`src/rtl/bc_pkg.sv`:
```
// Glyph codes and seven-segment encodings shared by the Bulls & Cows datapath.
// Segment vectors are {g,f,e,d,c,b,a}, active-low.
package bc_pkg;

    typedef logic [4:0] glyph_t;

    localparam glyph_t GLYPH_BLANK = 5'd16;
    localparam glyph_t GLYPH_L     = 5'd17;
    localparam glyph_t GLYPH_U     = 5'd18;
    localparam glyph_t GLYPH_P     = 5'd19;
    localparam glyph_t GLYPH_R     = 5'd20;
    localparam glyph_t GLYPH_N     = 5'd21;
    localparam glyph_t GLYPH_O     = 5'd22;
    localparam glyph_t GLYPH_DASH  = 5'd23;
    localparam glyph_t GLYPH_H     = 5'd24;

    localparam logic [6:0] SEG_BLANK = 7'h7F;
    localparam logic [6:0] SEG_L     = 7'h47;
    localparam logic [6:0] SEG_U     = 7'h41;
    localparam logic [6:0] SEG_P     = 7'h0C;
    localparam logic [6:0] SEG_R     = 7'h2F;
    localparam logic [6:0] SEG_N     = 7'h2B;
    localparam logic [6:0] SEG_O     = 7'h23;
    localparam logic [6:0] SEG_DASH  = 7'h3F;
    localparam logic [6:0] SEG_H     = 7'h09;

    // Unassigned codes (25..31) fall through to blank so stray values stay dark.
    function automatic logic [6:0] seg7_of(input glyph_t g);
        logic [6:0] s;
        case (g)
            5'd0:        s = 7'h40;
            5'd1:        s = 7'h79;
            5'd2:        s = 7'h24;
            5'd3:        s = 7'h30;
            5'd4:        s = 7'h19;
            5'd5:        s = 7'h12;
            5'd6:        s = 7'h02;
            5'd7:        s = 7'h78;
            5'd8:        s = 7'h00;
            5'd9:        s = 7'h10;
            5'd10:       s = 7'h08;
            5'd11:       s = 7'h03;
            5'd12:       s = 7'h46;
            5'd13:       s = 7'h21;
            5'd14:       s = 7'h06;
            5'd15:       s = 7'h0E;
            GLYPH_L:     s = SEG_L;
            GLYPH_U:     s = SEG_U;
            GLYPH_P:     s = SEG_P;
            GLYPH_R:     s = SEG_R;
            GLYPH_N:     s = SEG_N;
            GLYPH_O:     s = SEG_O;
            GLYPH_DASH:  s = SEG_DASH;
            GLYPH_H:     s = SEG_H;
            default:     s = SEG_BLANK;
        endcase
        return s;
    endfunction

endpackage

```
`src/rtl/seg7_decode.sv`:
```
// Combinational glyph-to-segment lookup used on the scanner's muxed glyph.
module seg7_decode
    import bc_pkg::*;
(
    input  logic [4:0] glyph,
    output logic [6:0] seg
);

    // Pure table lookup, no state.
    always_comb begin
        seg = seg7_of(glyph);
    end

endmodule

```
`src/rtl/seg7_scanner.sv`:
```
// Time-multiplexes eight glyphs onto an 8-digit common-anode display.
// New data is held in a shadow copy and only moves to the visible copy at the
// digit 7 -> digit 0 wrap, so a frame is never drawn from two different loads.
module seg7_scanner
    import bc_pkg::*;
#(
    parameter int SCAN_DIV     = 100_000,
    parameter int BLINK_FRAMES = 62
)
(
    input  logic        clock,
    input  logic        reset,
    input  logic        load,
    input  logic [39:0] chars_in,
    input  logic [7:0]  blink_in,
    output logic        pending,
    output logic        frame_tick,
    output logic [7:0]  an,
    output logic [6:0]  digit
);

    localparam int PW = (SCAN_DIV > 2) ? $clog2(SCAN_DIV) : 1;
    localparam int BW = (BLINK_FRAMES > 1) ? $clog2(BLINK_FRAMES) : 1;
    localparam logic [PW-1:0] PRE_LAST   = PW'(SCAN_DIV - 1);
    localparam logic [BW-1:0] FRAME_LAST = BW'(BLINK_FRAMES - 1);
    localparam logic [39:0]   CHARS_BLANK = {8{GLYPH_BLANK}};

    logic [PW-1:0] prescale;
    logic [2:0]    scan_idx;
    logic          tc;
    logic          commit_slot;

    logic [39:0]   active_chars;
    logic [39:0]   shadow_chars;
    logic [7:0]    active_blink;
    logic [7:0]    shadow_blink;
    logic          pending_q;

    logic [BW-1:0] frame_cnt;
    logic          blink_phase;

    logic [4:0]    cur_glyph;
    logic [6:0]    cur_seg;
    logic          slot_off;

    logic [7:0]    an_q;
    logic [6:0]    digit_q;
    logic          tick_q;

    // Slot timing and the glyph currently selected by the scan index.
    always_comb begin
        tc          = (prescale == PRE_LAST);
        commit_slot = tc && (scan_idx == 3'd7);
        cur_glyph   = active_chars[scan_idx*5 +: 5];
        slot_off    = blink_phase && active_blink[scan_idx];
    end

    seg7_decode u_decode (
        .glyph (cur_glyph),
        .seg   (cur_seg)
    );

    // Free-running prescaler and scan index; load never disturbs them.
    always_ff @(posedge clock or negedge reset) begin
        if (!reset) begin
            prescale <= '0;
            scan_idx <= 3'd0;
        end else begin
            if (tc) begin
                prescale <= '0;
                scan_idx <= scan_idx + 3'd1;
            end else begin
                prescale <= prescale + 1'b1;
            end
        end
    end

    // Double buffer: a load landing exactly on the commit slot bypasses the
    // shadow so it is neither lost nor delayed a whole frame.
    always_ff @(posedge clock or negedge reset) begin
        if (!reset) begin
            active_chars <= CHARS_BLANK;
            shadow_chars <= CHARS_BLANK;
            active_blink <= 8'h00;
            shadow_blink <= 8'h00;
            pending_q    <= 1'b0;
        end else begin
            if (load) begin
                shadow_chars <= chars_in;
                shadow_blink <= blink_in;
            end
            if (commit_slot) begin
                pending_q <= 1'b0;
                if (load) begin
                    active_chars <= chars_in;
                    active_blink <= blink_in;
                end else if (pending_q) begin
                    active_chars <= shadow_chars;
                    active_blink <= shadow_blink;
                end
            end else if (load) begin
                pending_q <= 1'b1;
            end
        end
    end

    // Blink phase flips every BLINK_FRAMES complete frames.
    always_ff @(posedge clock or negedge reset) begin
        if (!reset) begin
            frame_cnt   <= '0;
            blink_phase <= 1'b0;
        end else if (commit_slot) begin
            if (frame_cnt == FRAME_LAST) begin
                frame_cnt   <= '0;
                blink_phase <= ~blink_phase;
            end else begin
                frame_cnt <= frame_cnt + 1'b1;
            end
        end
    end

    // Registered pad drivers; reset blanks the display asynchronously.
    always_ff @(posedge clock or negedge reset) begin
        if (!reset) begin
            an_q    <= 8'hFF;
            digit_q <= SEG_BLANK;
            tick_q  <= 1'b0;
        end else begin
            tick_q <= commit_slot;
            if (slot_off) begin
                an_q    <= 8'hFF;
                digit_q <= SEG_BLANK;
            end else begin
                an_q    <= ~(8'h01 << scan_idx);
                digit_q <= cur_seg;
            end
        end
    end

    assign an         = an_q;
    assign digit      = digit_q;
    assign frame_tick = tick_q;
    assign pending    = pending_q;

endmodule
```
`config.mk`:
```
export PLATFORM = asap7
export DESIGN_NAME = seg7_scanner
export DESIGN_NICKNAME = d
export VERILOG_FILES = /design/src/rtl/bc_pkg.sv /design/src/rtl/seg7_decode.sv /design/src/rtl/seg7_scanner.sv
export SDC_FILE = /design/constraint.sdc
export NUM_CORES = 1
export LEC_CHECK = 0
export BUFFER_PORTS_ARGS = -buffer_cell BUFx4_ASAP7_75t_R
export CAP_MARGIN = 40
export CORE_ASPECT_RATIO = 1.75
export CORE_MARGIN = 2
export CORE_UTILIZATION = 40
export CORNER = BC
export DETAILED_ROUTE_END_ITERATION = 12
export SLEW_MARGIN = 10
export SYNTH_ARGS = -nofsm -noshare
export SYNTH_HDL_FRONTEND = slang
export SYNTH_HIERARCHICAL = 1
export SYNTH_MINIMUM_KEEP_SIZE = 0
export SYNTH_SLANG_ARGS = --single-unit
```
`constraint.sdc`:
```
# times in ps, capacitances in fF
create_clock -name clock -period 330 [get_ports clock]
set_input_delay 49.5 -clock clock [delete_from_list [all_inputs] [get_ports clock]]
set_output_delay 49.5 -clock clock [all_outputs]
set_load 2 [all_outputs]
```
==> After elaboration in Yosys (flattened, before gate mapping) <==
Memory sizes are Yosys's and may differ from the RTL's.
Cells that the tools add are included.
{ "op_classes": {"addsub": 3, "n_mul": 1, "magnitude_cmp": 1, "eq_ne": 3, "n_shift": 2, "n_mux": 12, "bitwise": 2, "reduce_logical": 6} }
{ "ops": {"columns": ["operator", "count"], "rows": [
  ["two-way mux 40 bit", 2],
  ["indexed part select 40 x 7 -> 5 bit", 1],
  ["two-way mux 8 bit", 3],
  ["adder 17 x 1 -> 17 bit (second input constant)", 1],
  ["== test 17 bit (second input constant)", 1],
  ["two-way mux 17 bit", 1],
  ["NOT 8 bit", 1],
  ["left shift 1 x 3 -> 8 bit (first input constant)", 1],
  ["two-way mux 7 bit", 1],
  ["adder 6 x 1 -> 6 bit (second input constant)", 1],
  ["== test 6 bit (second input constant)", 1],
  ["multiplier 3 x 3 -> 6 bit (second input constant)", 1],
  ["two-way mux 6 bit", 1],
  ["less-than comparator 3 x 4 -> 1 bit (second input constant)", 1],
  ["AND reduction 2 bit", 2],
  ["nonzero test 2 bit", 2],
  ["adder 3 x 1 -> 3 bit (second input constant)", 1],
  ["binary-select mux 1 bit (select 3 bit)", 1],
  ["== test 3 bit (second input constant)", 1],
  ["two-way mux 1 bit", 3],
  ["logical AND 1 bit", 2],
  ["NOT 1 bit", 1]
]} }
{ "totals": {"register_bits": 140, "romBits": 224, "out_inout_bits": 17, "mem_count": 1} }
{ "memory_table": {"columns": ["memory", "words", "width", "read_ports", "rd_clocked_by_memory_dff", "write_ports", "line_no", "rtl"], "rows": [
  ["(no name shown)", 32, 7, 1, 0, 0, "bc_pkg.sv:30", "case (g)"]
]} }

==> Logic depth before layout (Yosys ltp) <==
Gate-level depths: netlist of the first run.
{ "logic_depth": {"word_depth": 4, "depth_mapped": 13, "depth_no_buf": 10} }

==> By module <==
The synthesis of the first run kept the hierarchy.
{ "modules_own_cells": {"columns": ["mod", "n_inst", "cells_each", "area_per_inst_um2", "seq_area_each_um2"], "rows": [
  ["seg7_scanner", 1, 557, 92.131, 53.071],
  ["seg7_decode", 1, 64, 6.707, 0.000]
]} }

==> Least setup slack after synthesis of the first run <==
Ideal clock, no wire load.
{ "synth_path": {"kind": "register to register", "from": "register scan_idx[1]", "to": "register digit_q[5], in the netlist digit[5]", "setup_ps": 14.6, "t_arrival_ps": 282.7, "slack_ps": 32.7, "path_stages_with_launch": 12, "path_buffers": 2, "synth_period_minus_slack_ps": 297.3, "cell_sequence": "DFFASRHQNx1 > BUFx2 > BUFx2 > NAND2x1 > OA222x2 > NOR2x1 > AO21x1 > INVx1 > OR3x1 > OA21x2 > OA222x2 > OR2x2"} }
{ "synth_between": {"elab_chain_len": 4, "word_cells_on_any_way": 7, "classes_between": "1 x mul; 1 x shift; 3 x mux; 1 x reduce/logical; 1 x memory"} }
{ "synth_rtl": {"columns": ["item", "line_no", "rtl"], "rows": [
  ["from (decl)", "seg7_scanner.sv:29", "logic [2:0] scan_idx;"],
  ["from (signal assigned)", "seg7_scanner.sv:71", "scan_idx <= scan_idx + 3'd1;"],
  ["multiplier 3 x 3 -> 6 bit", "seg7_scanner.sv:54", "cur_glyph = active_chars[scan_idx*5 +: 5];"],
  ["indexed part select 40 x 7 -> 5 bit", "seg7_scanner.sv:54", null],
  ["net cur_glyph[3]", "seg7_scanner.sv:42", "logic [4:0] cur_glyph;"],
  ["memory (32 x 7 bit)", null, null],
  ["net cur_seg[5]", "seg7_scanner.sv:43", "logic [6:0] cur_seg;"],
  ["two-way mux 7 bit", "seg7_scanner.sv:130", "if (slot_off) begin"],
  ["to (signal assigned)", "seg7_scanner.sv:135", "digit_q <= cur_seg;"],
  ["to (decl)", "seg7_scanner.sv:47", "logic [6:0] digit_q;"]
]} }
The timed path passes the listed nets, and every way through them passes these cells. The select of a mux whose other input is x is not followed.
A chain may end at the register's enable or synchronous reset.

==> Worst setup path after layout of the first run <==
{ "layout_path": {"from": "register scan_idx[1]", "to": "register digit_q[1], in the netlist digit[1]"} }
Same word-level chain as after synthesis.

==> results of run 1 <==
[cells in the final DEF, fill, tap and decap left out, drive strengths merged, types with 7 or more instances in the layout]
master     instances
OR4               12
AO21              69
DFFASRHQN        140
INV               46
OA21              59
OA211              9
TIEHI            140
NOR2              58
AND3              10
XNOR2             12
OR2               15
OA222              7
AND2              23
NAND2             61
OR3               20
BUF              112
OAI21             10
OR5                9
[worst max-delay path: stages, from the launching register on]
cell                     delay, ps
DFFASRHQNx1_ASAP7_75t_R         64
INVx1_ASAP7_75t_R               21
BUFx3_ASAP7_75t_R               25
AO21x1_ASAP7_75t_R              17
OA222x2_ASAP7_75t_R             21
AND2x2_ASAP7_75t_R              15
AOI21x1_ASAP7_75t_R             31
INVx2_ASAP7_75t_R               25
OA21x2_ASAP7_75t_R              20
OR3x1_ASAP7_75t_R               19
OA211x2_ASAP7_75t_R             25
OR2x2_ASAP7_75t_R               16
[path summary, 6_finish.rpt]
check                           cells after the start  slack, ps                to    startpoint
worst min-delay path                                1          5  active_chars[25]         reset
max in group asynchronous                           2        249  shadow_chars[29]         reset
min in group clock                                  2          6  shadow_chars[15]  chars_in[15]
worst min register to register                      1         41      frame_cnt[5]  frame_cnt[5]
worst max-delay path                               11         22          digit[1]   scan_idx[1]
worst max register to register                     11         22          digit[1]   scan_idx[1]
[cell families after synthesis]
group,Yosys count
AOI/OAI and AO/OA,170
xor gates and xnor gates,16
other,1
DFF,140
buffers and inverters,83
and+or+nand+nor,211
[power by group through the flow]
stage               clock network (W)  logic [W]  registers [W]
global placement                    0   0.000191       0.000569
CTS                          0.000691   0.000193       0.000559
global route                 0.000713   0.000203       0.000560
detailed placement                  0   0.000192       0.000569
finish                       0.000681   0.000193       0.000559
floorplan                           0   0.000141       0.000564
[per-layer routing]
layer,GRT usage (%),vias to the layer above,wire (µm)
M2,12.28,3530,674
M7,0,-,0
M6,0,0,0
M3,12.77,264,1008
M5,2.231,0,69
M1,-,2355,-
M4,2.471,42,148
[cell type report]
type	instances	area, µm²
Clock inverter	3	0.2333
Tap cell	152	4.432
Timing Repair Buffer	83	8.529
Multi-Input combinational cell	397	39.54
Clock buffer	29	5.278
Fill cell	1238	123.6
Inverter	43	1.910
Tie cell	140	6.124
Sequential cell	140	53.07
[cell usage after synthesis (all sizes together)]
| cell type | number |
|---|---|
| AO222 | 1 |
| AO32 | 1 |
| NOR3 | 2 |
| OR2 | 15 |
| AND4 | 1 |
| OAI21 | 10 |
| DFFASRHQN | 140 |
| OR3 | 20 |
| AND2 | 23 |
| AND3 | 10 |
| NOR2 | 58 |
| OA21 | 59 |
| OA222 | 7 |
| XOR2 | 4 |
| AO221 | 2 |
| OA211 | 9 |
| OAI22 | 2 |
| AOI21 | 4 |
| AOI22 | 2 |
| OA22 | 2 |
| AO21 | 69 |
| BUF | 40 |
| AOI221 | 1 |
| OR4 | 12 |
| OA31 | 1 |
| NAND2 | 61 |
| OR5 | 9 |
| TIEHI | 1 |
| INV | 43 |
| XNOR2 | 12 |
[flip-flops by register name (all words and copies together), names as in the netlist]
signal / flops
scan_idx: 3
shadow_blink: 8
pending: 1
prescale: 17
an: 8
frame_cnt: 6
shadow_chars: 40
active_blink: 8
digit: 7
blink_phase: 1
frame_tick: 1
active_chars: 40
[stage by stage]
step	util [%]	area, µm²
final	49.09	119.1
after global routing	49.09	119.1
after CTS	49.09	119.1
after detailed placement	46.82	113.6
after global placement	46.82	113.6
after floorplan	-	104.9
==> key figures, run 1 <==
Finish
  • Area Overhead vs Synth: 20.52%
  • Non-filler cells, final: 987
  • Fraction of final layout cells sized beyond drive strength 1: 30.06%
  • Antenna Cells: 0
  • Layout Nets: 873

Timing
  • Final-report setup violation count: 0
  • Timing-limited maximum frequency: 3.248 GHz
  • Final WS setup: 22.15 ps
  • Final worst path period share: 93.29%
  • Final Slew Violations: 0
  • Final Hold Vio Count: 0
  • Max-Slew Margin vs Limit: 49.03%
  • Crit path time final: 307.8 ps
  • Transition time at the pin with the least slew margin: 163.1 ps
  • Worst hold slack after final layout: 4.593 ps
  • Worst setup skew after layout: 4.096 ps
  • Final setup TNS: 0 ps
  • Unrepaired setup endpoints after global routing: no

CTS
  • Hold-fix buffers, CTS: 0
  • Post-CTS Setup Inserts: 0
  • Clock-pin transition on the worst setup and hold timing paths: 11 ps
  • TritonCTS sink count: 140
  • H-tree levels: 4
  • Insertion delay of the later-clocked pin in the worst-skew pair: 63 ps
  • Num CTS Buffers: 17
  • Clk root buf: BUFx4_ASAP7_75t_R
  • Worst-case clock buffer depth: 2
  • Total of cells resized after clock tree synthesis: 0
  • TritonCTS clock tree: built

Detailed routing
  • Number of DRC violations after detailed routing: 0
  • Via-to-Cell Ratio: 6.273
  • Number of detailed-route iterations in the first pass: 4
  • DRC marker count from the first detailed-route iteration: 164
  • Count of vias placed by the detailed router: 6191
  • Post-route ant nets: 0
  • Post-DR wirelength/cell: 1.925 µm
  • Final routed wirelength across all metal layers: 1.900 mm

Yosys
  • Seq/Total Area, Yosys: 53.70%
  • Largest family of logic cells by synthesized area: simple AND/OR/NAND/NOR gates
  • Synth top area cells: DFFASRHQNx1_ASAP7_75t_R 54%, AO21x1_ASAP7_75t_R 6.1%, OA21x2_ASAP7_75t_R 6.1%
  • Cell type contributing the most total cell area after synthesis: DFFASRHQNx1_ASAP7_75t_R
  • Fraction of synthesized cell area in xor and xnor cells: 2.596%
  • Number of storage elements in the synthesis netlist: 140
  • Adder-Cell Fraction of Synth Area: 0%
  • Mapped cell area: 98.84 µm²
  • Mean area per synthesized cell: 0.1592 µm²
  • Mapped Cells: 621
  • Count of yosys warnings during synthesis: 33
  • Count of cell types in the netlist: 35
  • Post-synthesis compound-gate area fraction: 18.06%
  • Simple-gate share of the synthesized area: 19.34%
  • Share of the synthesized area in the top cell type: 53.70%

Min path
  • Class of the tightest hold or removal check: in -> async

Status
  • Result of the run: finished, final reports clean

Critical path
  • Required time at the worst-slack endpoint: 386 ps
  • Kind of end point of the critical path: flop
  • Critical path peak fanout: 11
  • Kind of launch point of the worst setup path: flop
  • Data arrival time of the critical path: 364 ps
  • WS Path Type: reg -> reg

Power and ir drop
  • Leakage power: 58.12 nW
  • Cell Int Power: 0.001071 W
  • Net switching power: 0.0003610 W
  • Combinational group share of total power: 13.5%
  • Part of the total power dissipated in sequential elements: 39.0%
  • PnR Total Power: 0.001432 W
  • Areal power density over the cells: 12020 nW/µm²
  • Net Sw Frac: 25.20%
  • Peak supply drop: 4191 µV
  • Clock group share of total power: 47.5%

Placement
  • DP Wirelength: 1.428 mm
  • Worst-case setup slack after placement: 30.42 ps
  • Post-Place Cells: 955
  • Routability congestion estimate from global placement: 0.5479
  • Number of input and output port buffers inserted: 67

Floorplanning
  • Core Box Area: 242.7 µm²
  • DIE HEIGHT: 24.79 µm
  • Die ar.: 393.8 µm²
  • Initial cell density of the core: 40.73%
  • Std-Cell Rows: 76
  • Die outline width: 15.88 µm
  • Number of top-level design ports: 68

Job
  • Maximum capacitance violations: 0

Global routing
  • Global route total overflow: 0
  • Maximum number of pins on one net before global-route repair: 95
  • Via count of the first global-routing pass: 5982
  • Wire length of the first global-routing pass: 3.067 mm
  • Global router's overall resource usage: 6.092%
(Power assumes the default switching activity.)
==> run 2: changes to the inputs <==
==> constraint.sdc (replaced) <==
# times in ps, capacitances in fF
create_clock -name clock -period 310 [get_ports clock]
set_input_delay 46.5 -clock clock [delete_from_list [all_inputs] [get_ports clock]]
set_output_delay 46.5 -clock clock [all_outputs]
set_load 2 [all_outputs]
==> run 2 against run 1 <==
Effect of this change:
- fmax rose by 2.8%
- combinational power rose by 9.8%
- non-clock buffer count rose by 32
- first-iteration DRC count fell by 7.3%
- setup slack got worse by 12 ps
- clock power fell by 3.1%
- routed wire length fell by 1.7%
- global-route usage fell by 0.092 points
- die area did not move
==> key figures, run 2 (synthesized netlist as in run 1, its figures left out) <==
Detailed routing
  • Post-route ant nets: 0 (unchanged)
  • Post-DR wirelength/cell: 1.838 µm (was 1.925 µm)
  • Count of vias placed by the detailed router: 6236 (was 6191)
  • DRC marker count from the first detailed-route iteration: 152 (was 164)
  • Via-to-Cell Ratio: 6.138 (was 6.273)
  • Final routed wirelength across all metal layers: 1.867 mm (was 1.900 mm)
  • Number of detailed-route iterations in the first pass: 3 (was 4)
  • Number of DRC violations after detailed routing: 0 (unchanged)

Power and ir drop
  • Net switching power: 0.0003848 W (was 0.0003610 W)
  • Clock group share of total power: 45.0% (was 47.5%)
  • Combinational group share of total power: 14.5% (was 13.5%)
  • Part of the total power dissipated in sequential elements: 40.5% (was 39.0%)
  • Leakage power: 59.05 nW (was 58.12 nW)
  • Peak supply drop: 3685 µV (was 4191 µV)
  • Net Sw Frac: 26.25% (was 25.20%)
  • Cell Int Power: 0.001081 W (was 0.001071 W)
  • Areal power density over the cells: 12140 nW/µm² (was 12020 nW/µm²)

Timing
  • Transition time at the pin with the least slew margin: 133.6 ps (was 163.1 ps)
  • Final-report setup violation count: 0 (unchanged)
  • Timing-limited maximum frequency: 3.338 GHz (was 3.248 GHz)
  • Crit path time final: 299.6 ps (was 307.8 ps)
  • Final setup TNS: 0 ps (unchanged)
  • Worst setup skew after layout: 5.495 ps (was 4.096 ps)
  • Worst hold slack after final layout: 4.369 ps (was 4.593 ps)
  • Unrepaired setup endpoints after global routing: no (unchanged)
  • Final Slew Violations: 0 (unchanged)
  • Final worst path period share: 96.64% (was 93.29%)
  • Max-Slew Margin vs Limit: 58.25% (was 49.03%)
  • Final WS setup: 10.42 ps (was 22.15 ps)
  • Final Hold Vio Count: 0 (unchanged)

CTS
  • Worst-case clock buffer depth: 2 (unchanged)
  • H-tree levels: 4 (unchanged)
  • Insertion delay of the later-clocked pin in the worst-skew pair: 65 ps (was 63 ps)
  • TritonCTS sink count: 140 (unchanged)
  • Clock-pin transition on the worst setup and hold timing paths: 11 ps (about the same)
  • TritonCTS clock tree: built (unchanged)
  • Num CTS Buffers: 17 (unchanged)
  • Clk root buf: BUFx4_ASAP7_75t_R (unchanged)

Critical path
  • Kind of launch point of the worst setup path: flop (unchanged)
  • Kind of end point of the critical path: flop (unchanged)
  • Number of cells on the worst reg-to-reg path: 11 (unchanged)
  • Launching instance or port of the critical path: scan_idx[0] (was scan_idx[1])
  • WS Path Type: reg -> reg (unchanged)
  • Destination of the worst register-to-register timing path: digit[3] (was digit[1])
  • Critical path peak fanout: 14 (was 11)
  • Required time at the worst-slack endpoint: 357 ps (was 386 ps)
  • Worst r2r src: scan_idx[0] (was scan_idx[1])
  • Data arrival time of the critical path: 347 ps (was 364 ps)
  • Worst reg-to-reg setup slack: 10 ps (was 22 ps)
  • Worst Setup EP: digit[3] (was digit[1])

Placement
  • Number of input and output port buffers inserted: 67 (unchanged)
  • DP Wirelength: 1.405 mm (was 1.428 mm)
  • Routability congestion estimate from global placement: 0.5440 (was 0.5479)
  • Post-Place Cells: 957 (was 955)
  • Worst-case setup slack after placement: 6.552 ps (was 30.42 ps)

Global routing
  • Global route total overflow: 0 (unchanged)
  • Global-route M2 utilization: 12.39% (was 12.28%)
  • Wire length of the first global-routing pass: 3.053 mm (was 3.067 mm)
  • M3 track demand over resource: 12.48% (was 12.77%)
  • Via count of the first global-routing pass: 6047 (was 5982)
  • Maximum number of pins on one net before global-route repair: 95 (unchanged)
  • M4 track demand over resource in global routing: 2.319% (was 2.471%)
  • Global router's overall resource usage: 6.000% (was 6.092%)
  • GR peak layer: M3 (unchanged)

Finish
  • Antenna Cells: 0 (unchanged)
  • Area Overhead vs Synth: 22.16% (was 20.52%)
  • Layout Nets: 905 (was 873)
  • Top library cells by usage in the layout, fill and taps aside: 140 x DFFASRHQNx1_ASAP7_75t_R, 140 x TIEHIx1_ASAP7_75t_R, 69 x AO21x1_ASAP7_75t_R (unchanged)
  • Multi-input logic area: 39.54 µm² (unchanged)
  • Non-filler cells, final: 1016 (was 987)
  • Fraction of final layout cells sized beyond drive strength 1: 32.41% (was 30.06%)
  • Number of filler instances in the final layout: 1199 (was 1238)
  • Regs by FF count: active_chars (40), shadow_chars (40), prescale (17) (unchanged)
  • Total area of sequential cells: 53.07 µm² (unchanged)

Floorplanning
  • Std-Cell Rows: 76 (unchanged)
  • DIE HEIGHT: 24.79 µm (unchanged)
  • Number of top-level design ports: 68 (unchanged)
  • Core Box Area: 242.7 µm² (unchanged)
  • Initial cell density of the core: 40.73% (unchanged)
  • Die outline width: 15.88 µm (unchanged)
  • Die ar.: 393.8 µm² (unchanged)

Status
  • Result of the run: finished, final reports clean (unchanged)

Job
  • Maximum capacitance violations: 0 (unchanged)

Min path
  • Class of the tightest hold or removal check: in -> reg (was in -> async)
[run 2: cell count changes in the layout (fill, tap and decap cells not counted)]
| cell | delta |
|---|---|
| BUFx12_ASAP7_75t_R | -1 |
| BUFx2_ASAP7_75t_R | +27 |
| BUFx3_ASAP7_75t_R | +6 |
| BUFx6f_ASAP7_75t_R | -2 |
| BUFx8_ASAP7_75t_R | -3 |
| INVx4_ASAP7_75t_R | +2 |
[run 2: worst min path at each step]
| stage | startpoint | to | slack [ps] | cells after the start |
|---|---|---|---|---|
| floorplan | reset | active_chars[14] | 21 | 0 |
| global placement | frame_cnt[5] | frame_cnt[5] | 40 | 1 |
| detailed placement | frame_cnt[5] | frame_cnt[5] | 40 | 1 |
| CTS | blink_in[6] | shadow_blink[6] | 0.1 | 2 |
| global route | chars_in[13] | shadow_chars[13] | 0.04 | 2 |
| finish | blink_in[5] | shadow_blink[5] | 4 | 2 |
[run 2: area by class of cell]
cell class / instances / share of cell area [%]
flip-flops and latches: 140 / 43.96
multi-input cells: 397 / 32.75
repair buffers: 115 / 8.948
tie cells: 140 / 5.072
clock buffers: 24 / 3.683
well taps: 152 / 3.671
inverters: 43 / 1.582
clock inverters: 5 / 0.3381
[run 2: what timing repair did]
item	4_1_cts	5_1_grt
setup endpoints to repair	0	6
gates resized for setup	0	0
setup buffers	0	2
hold buffers	20	8
endpoints found under the hold margin	36	8
[run 2: power groups by stage]
stage	combinational (W)	clock [W]	sequential, W
3_3_place_gp	0.000203	0	0.000605
5_1_grt	0.000224	0.000694	0.000596
3_5_place_dp	0.000204	0	0.000605
6_report	0.000212	0.000660	0.000594
4_1_cts	0.000210	0.000673	0.000595
2_1_floorplan	0.000150	0	0.000601
[run 2: worst max-delay path, stage by stage, from the launching register on]
cell                     delay (ps)
DFFASRHQNx1_ASAP7_75t_R          62
INVx1_ASAP7_75t_R                25
NAND2x1_ASAP7_75t_R              32
OA222x2_ASAP7_75t_R              35
NOR2x1_ASAP7_75t_R                9
AO21x1_ASAP7_75t_R               19
BUFx3_ASAP7_75t_R                23
NOR2x1_ASAP7_75t_R               17
NAND2x1_ASAP7_75t_R               8
OA211x2_ASAP7_75t_R              26
AOI21x1_ASAP7_75t_R               9
OR2x2_ASAP7_75t_R                15
[run 2: per-layer routing]
layer	up-vias	wire length [µm]	part of all wire, %
M1	2416	-	-
M2	3515	695	37
M3	257	980	52
M4	48	124	6.6
M5	0	66	3.5
M6	0	0	0
M7	-	0	0
[run 2: per-stage QoR]
stage,utilization [%],total power (W),area (µm²)
detailed placement,46.84,0.0008095,113.7
finish,49.75,0.001466,120.7
floorplan,-,0.0007510,104.9
global placement,46.84,0.0008080,113.7
CTS,49.44,0.001478,120.0
global route,49.75,0.001514,120.7
==> run 3: changes to the inputs <==
--- a/config.mk
+++ b/config.mk
@@ -5,13 +5,13 @@
 export SDC_FILE = /design/constraint.sdc
 export NUM_CORES = 1
 export LEC_CHECK = 0
-export BUFFER_PORTS_ARGS = -buffer_cell BUFx4_ASAP7_75t_R
 export CAP_MARGIN = 40
 export CORE_ASPECT_RATIO = 1.75
 export CORE_MARGIN = 2
 export CORE_UTILIZATION = 40
 export CORNER = BC
 export DETAILED_ROUTE_END_ITERATION = 12
+export DONT_BUFFER_PORTS = 1
 export SLEW_MARGIN = 10
 export SYNTH_ARGS = -nofsm -noshare
 export SYNTH_HDL_FRONTEND = slang
==> run 3 against run 2 <==
Effect of this change:
- clock-buffer cell count stayed put
- cell count is 0.39% higher
- global-route usage rose by 0.17 points
- sequential power hardly changed
- die area stayed put
==> key figures, run 3 (synthesized netlist as in run 1, its figures left out) <==
Critical path
  • Most frequent cell on the critical path: OA222x2_ASAP7_75t_R
  • Kind of launch point of the worst setup path: flop (unchanged)
  • Peak per-stage delay on the critical path: 45 ps (was 62 ps)
  • WS Path Type: reg -> reg (unchanged)
  • Required time at the worst-slack endpoint: 360 ps (was 357 ps)
  • Slowest-stage cell, CP: DFFASRHQNx1_ASAP7_75t_R (unchanged)
  • Kind of end point of the critical path: flop (unchanged)
  • Data arrival time of the critical path: 345 ps (was 347 ps)
  • Worst Path Buf+Inv: 2 (unchanged)
  • Critical path peak fanout: 13 (was 14)
  • Cell type group with the largest total delay on the critical path: compound AO/OA/AOI/OAI gates (unchanged)
  • Worst reg-to-reg setup slack: 15 ps (was 10 ps)
  • Chain of cells forming the critical path: INVx1 -> NAND2x1 -> OA222x2 -> AND2x2 -> AOI21x1 -> INVx2 -> AO21x1 -> AOI221x1 -> OA222x2 -> OR2x2 (was INVx1 -> NAND2x1 -> OA222x2 -> NOR2x1 -> AO21x1 -> BUFx3 -> NOR2x1 -> NAND2x1 -> OA211x2 -> AOI21x1 -> OR2x2)

Power and ir drop
  • Areal power density over the cells: 12620 nW/µm² (was 12140 nW/µm²)
  • Net Sw Frac: 26.10% (was 26.25%)
  • Cell Int Power: 0.001115 W (was 0.001081 W)
  • Leakage power: 56.34 nW (was 59.05 nW)
  • Combinational group share of total power: 13.5% (was 14.5%)
  • Part of the total power dissipated in sequential elements: 39.4% (was 40.5%)
  • Peak supply drop: 4017 µV (was 3685 µV)
  • Net switching power: 0.0003936 W (was 0.0003848 W)
  • Clock group share of total power: 47.1% (was 45.0%)

Job
  • Maximum capacitance violations: 0 (unchanged)

Finish
  • Total area of sequential cells: 53.07 µm² (unchanged)
  • Top library cells by usage in the layout, fill and taps aside: 140 x DFFASRHQNx1_ASAP7_75t_R, 140 x TIEHIx1_ASAP7_75t_R, 102 x BUFx2_ASAP7_75t_R (was 140 x DFFASRHQNx1_ASAP7_75t_R, 140 x TIEHIx1_ASAP7_75t_R, 69 x AO21x1_ASAP7_75t_R)
  • Fraction of final layout cells sized beyond drive strength 1: 32.72% (was 32.41%)
  • Antenna Cells: 0 (unchanged)
  • Number of filler instances in the final layout: 1211 (was 1199)
  • Layout Nets: 906 (was 905)
  • Regs by FF count: active_chars (40), shadow_chars (40), prescale (17) (unchanged)
  • Area Overhead vs Synth: 20.95% (was 22.16%)
  • Multi-input logic area: 39.54 µm² (unchanged)
  • Final standard cell area without fillers: 119.5 µm² (was 120.7 µm²)

Placement
  • DP Wirelength: 1.368 mm (was 1.405 mm)
  • Placed cell areas: 106.3 µm² (was 113.7 µm²)
  • Number of input and output port buffers inserted: 0 (was 67)
  • Routability congestion estimate from global placement: 0.5498 (was 0.5440)

CTS
  • Clock-pin transition on the worst setup and hold timing paths: 11 ps (about the same)
  • TritonCTS clock tree: built (unchanged)
  • Insertion delay of the later-clocked pin in the worst-skew pair: 65 ps (about the same)
  • Post-CTS Setup Inserts: 0 (unchanged)
  • H-tree levels: 4 (unchanged)
  • Worst-case clock buffer depth: 2 (unchanged)
  • TritonCTS sink count: 140 (unchanged)
  • Clk root buf: BUFx4_ASAP7_75t_R (unchanged)
  • Num CTS Buffers: 17 (unchanged)

Floorplanning
  • Die ar.: 393.8 µm² (unchanged)
  • Die outline width: 15.88 µm (unchanged)
  • Number of top-level design ports: 68 (unchanged)
  • Initial cell density of the core: 40.73% (unchanged)
  • DIE HEIGHT: 24.79 µm (unchanged)
  • Std-Cell Rows: 76 (unchanged)
  • Core Box Area: 242.7 µm² (unchanged)

Global routing
  • Global route total overflow: 0 (unchanged)
  • Wire length of the first global-routing pass: 3.121 mm (was 3.053 mm)
  • Via count of the first global-routing pass: 6120 (was 6047)
  • Global router's overall resource usage: 6.175% (was 6.000%)
  • Maximum number of pins on one net before global-route repair: 133 (was 95)

Timing
  • Transition time at the pin with the least slew margin: 147.0 ps (was 133.6 ps)
  • Max-Slew Margin vs Limit: 54.07% (was 58.25%)
  • Worst setup skew after layout: 5.838 ps (was 5.495 ps)
  • Final-report setup violation count: 0 (unchanged)
  • Final worst path period share: 95.08% (was 96.64%)
  • Final Hold Vio Count: 0 (unchanged)
  • Unrepaired setup endpoints after global routing: no (unchanged)
  • Final Slew Violations: 0 (unchanged)
  • Crit path time final: 294.7 ps (was 299.6 ps)
  • Final setup TNS: 0 ps (unchanged)
  • Timing-limited maximum frequency: 3.393 GHz (was 3.338 GHz)

Detailed routing
  • Number of detailed-route iterations in the first pass: 4 (was 3)
  • Post-DR wirelength/cell: 1.902 µm (was 1.838 µm)
  • Number of DRC violations after detailed routing: 0 (unchanged)
  • Post-route ant nets: 0 (unchanged)
  • Via-to-Cell Ratio: 6.170 (was 6.138)
  • Count of vias placed by the detailed router: 6293 (was 6236)
  • Final routed wirelength across all metal layers: 1.940 mm (was 1.867 mm)
  • DRC marker count from the first detailed-route iteration: 166 (was 152)

Min path
  • Class of the tightest hold or removal check: in -> reg (unchanged)

Status
  • Result of the run: finished, final reports clean (unchanged)
## run 3: cell types whose count changed in the layout (fill, tap and decap cells not counted), sizes merged
cell  before  now
INV       48   51
BUF      139  140
## run 3: worst reg2reg max path, delay by kind of cell, from the launching register on
kind | cells | stage delay [ps]
AOI/OAI and AO/OA | 5 | 123
buffers and inverters | 2 | 57
DFF | 1 | 45
and+or+nand+nor | 3 | 58
## run 3: timing repair
item	in CTS	in global routing
hold buffers	99	3
setup endpoints to repair	0	0
hold endpoints to repair	203	39
## run 3: area by class of cell
type | count | share of cell area, %
clock inverters | 8 | 0.5245
well taps | 152 | 3.708
multi-input cells | 397 | 33.08
repair buffers | 116 | 7.623
tie cells | 140 | 5.123
clock buffers | 24 | 3.952
flip-flops and latches | 140 | 44.40
inverters | 43 | 1.598
## run 3: metal layers
metal  share of wire, %  wire length, µm  track usage (%)  up-vias
M3                   52             1013            12.66      260
M6                    0                0                0        0
M4                  6.6              128            2.188       53
M5                  4.3               83            2.616        0
M7                    0                0                0        -
M1                    -                -                -     2421
M2                   37              715            12.78     3559
## run 3: worst paths after layout
| kind | startpoint | to | depth (start not counted) |
|---|---|---|---|
| max in group asynchronous | reset | shadow_chars[14] | 4 |
| min in group asynchronous | reset | active_chars[19] | 2 |
| setup reg to reg | scan_idx[1] | digit[5] | 10 |
| hold reg to reg | frame_cnt[5] | frame_cnt[5] | 1 |
| setup / recovery | scan_idx[1] | digit[5] | 10 |
| hold / removal | load | shadow_chars[20] | 2 |
## run 3: through the flow
| step | cells | setup WS [ps] | hold WS (ps) | power (W) | utilization, % |
|---|---|---|---|---|---|
| after global routing | 1020 | 3.893 | 2.163 | 0.001556 | 49.26 |
| after detailed placement | 885 | 17.04 | 37.46 | 0.0007523 | 43.82 |
| final | 1020 | 15.25 | 3.361 | 0.001508 | 49.26 |
| after global placement | 885 | 24.07 | 38.60 | 0.0007510 | 43.82 |
| after CTS | 1016 | 15.38 | 0.2996 | 0.001516 | 49.04 |
| after floorplan | 760 | 12.74 | 20.71 | 0.0007510 | - |
## run 3: power groups by stage
stage	clock, W	sequential (W)	combinational [W]
after global placement	0	0.000606	0.000145
after global routing	0.000746	0.000596	0.000214
after floorplan	0	0.000601	0.000150
final	0.000711	0.000594	0.000203
after CTS	0.000720	0.000595	0.000200
after detailed placement	0	0.000605	0.000147
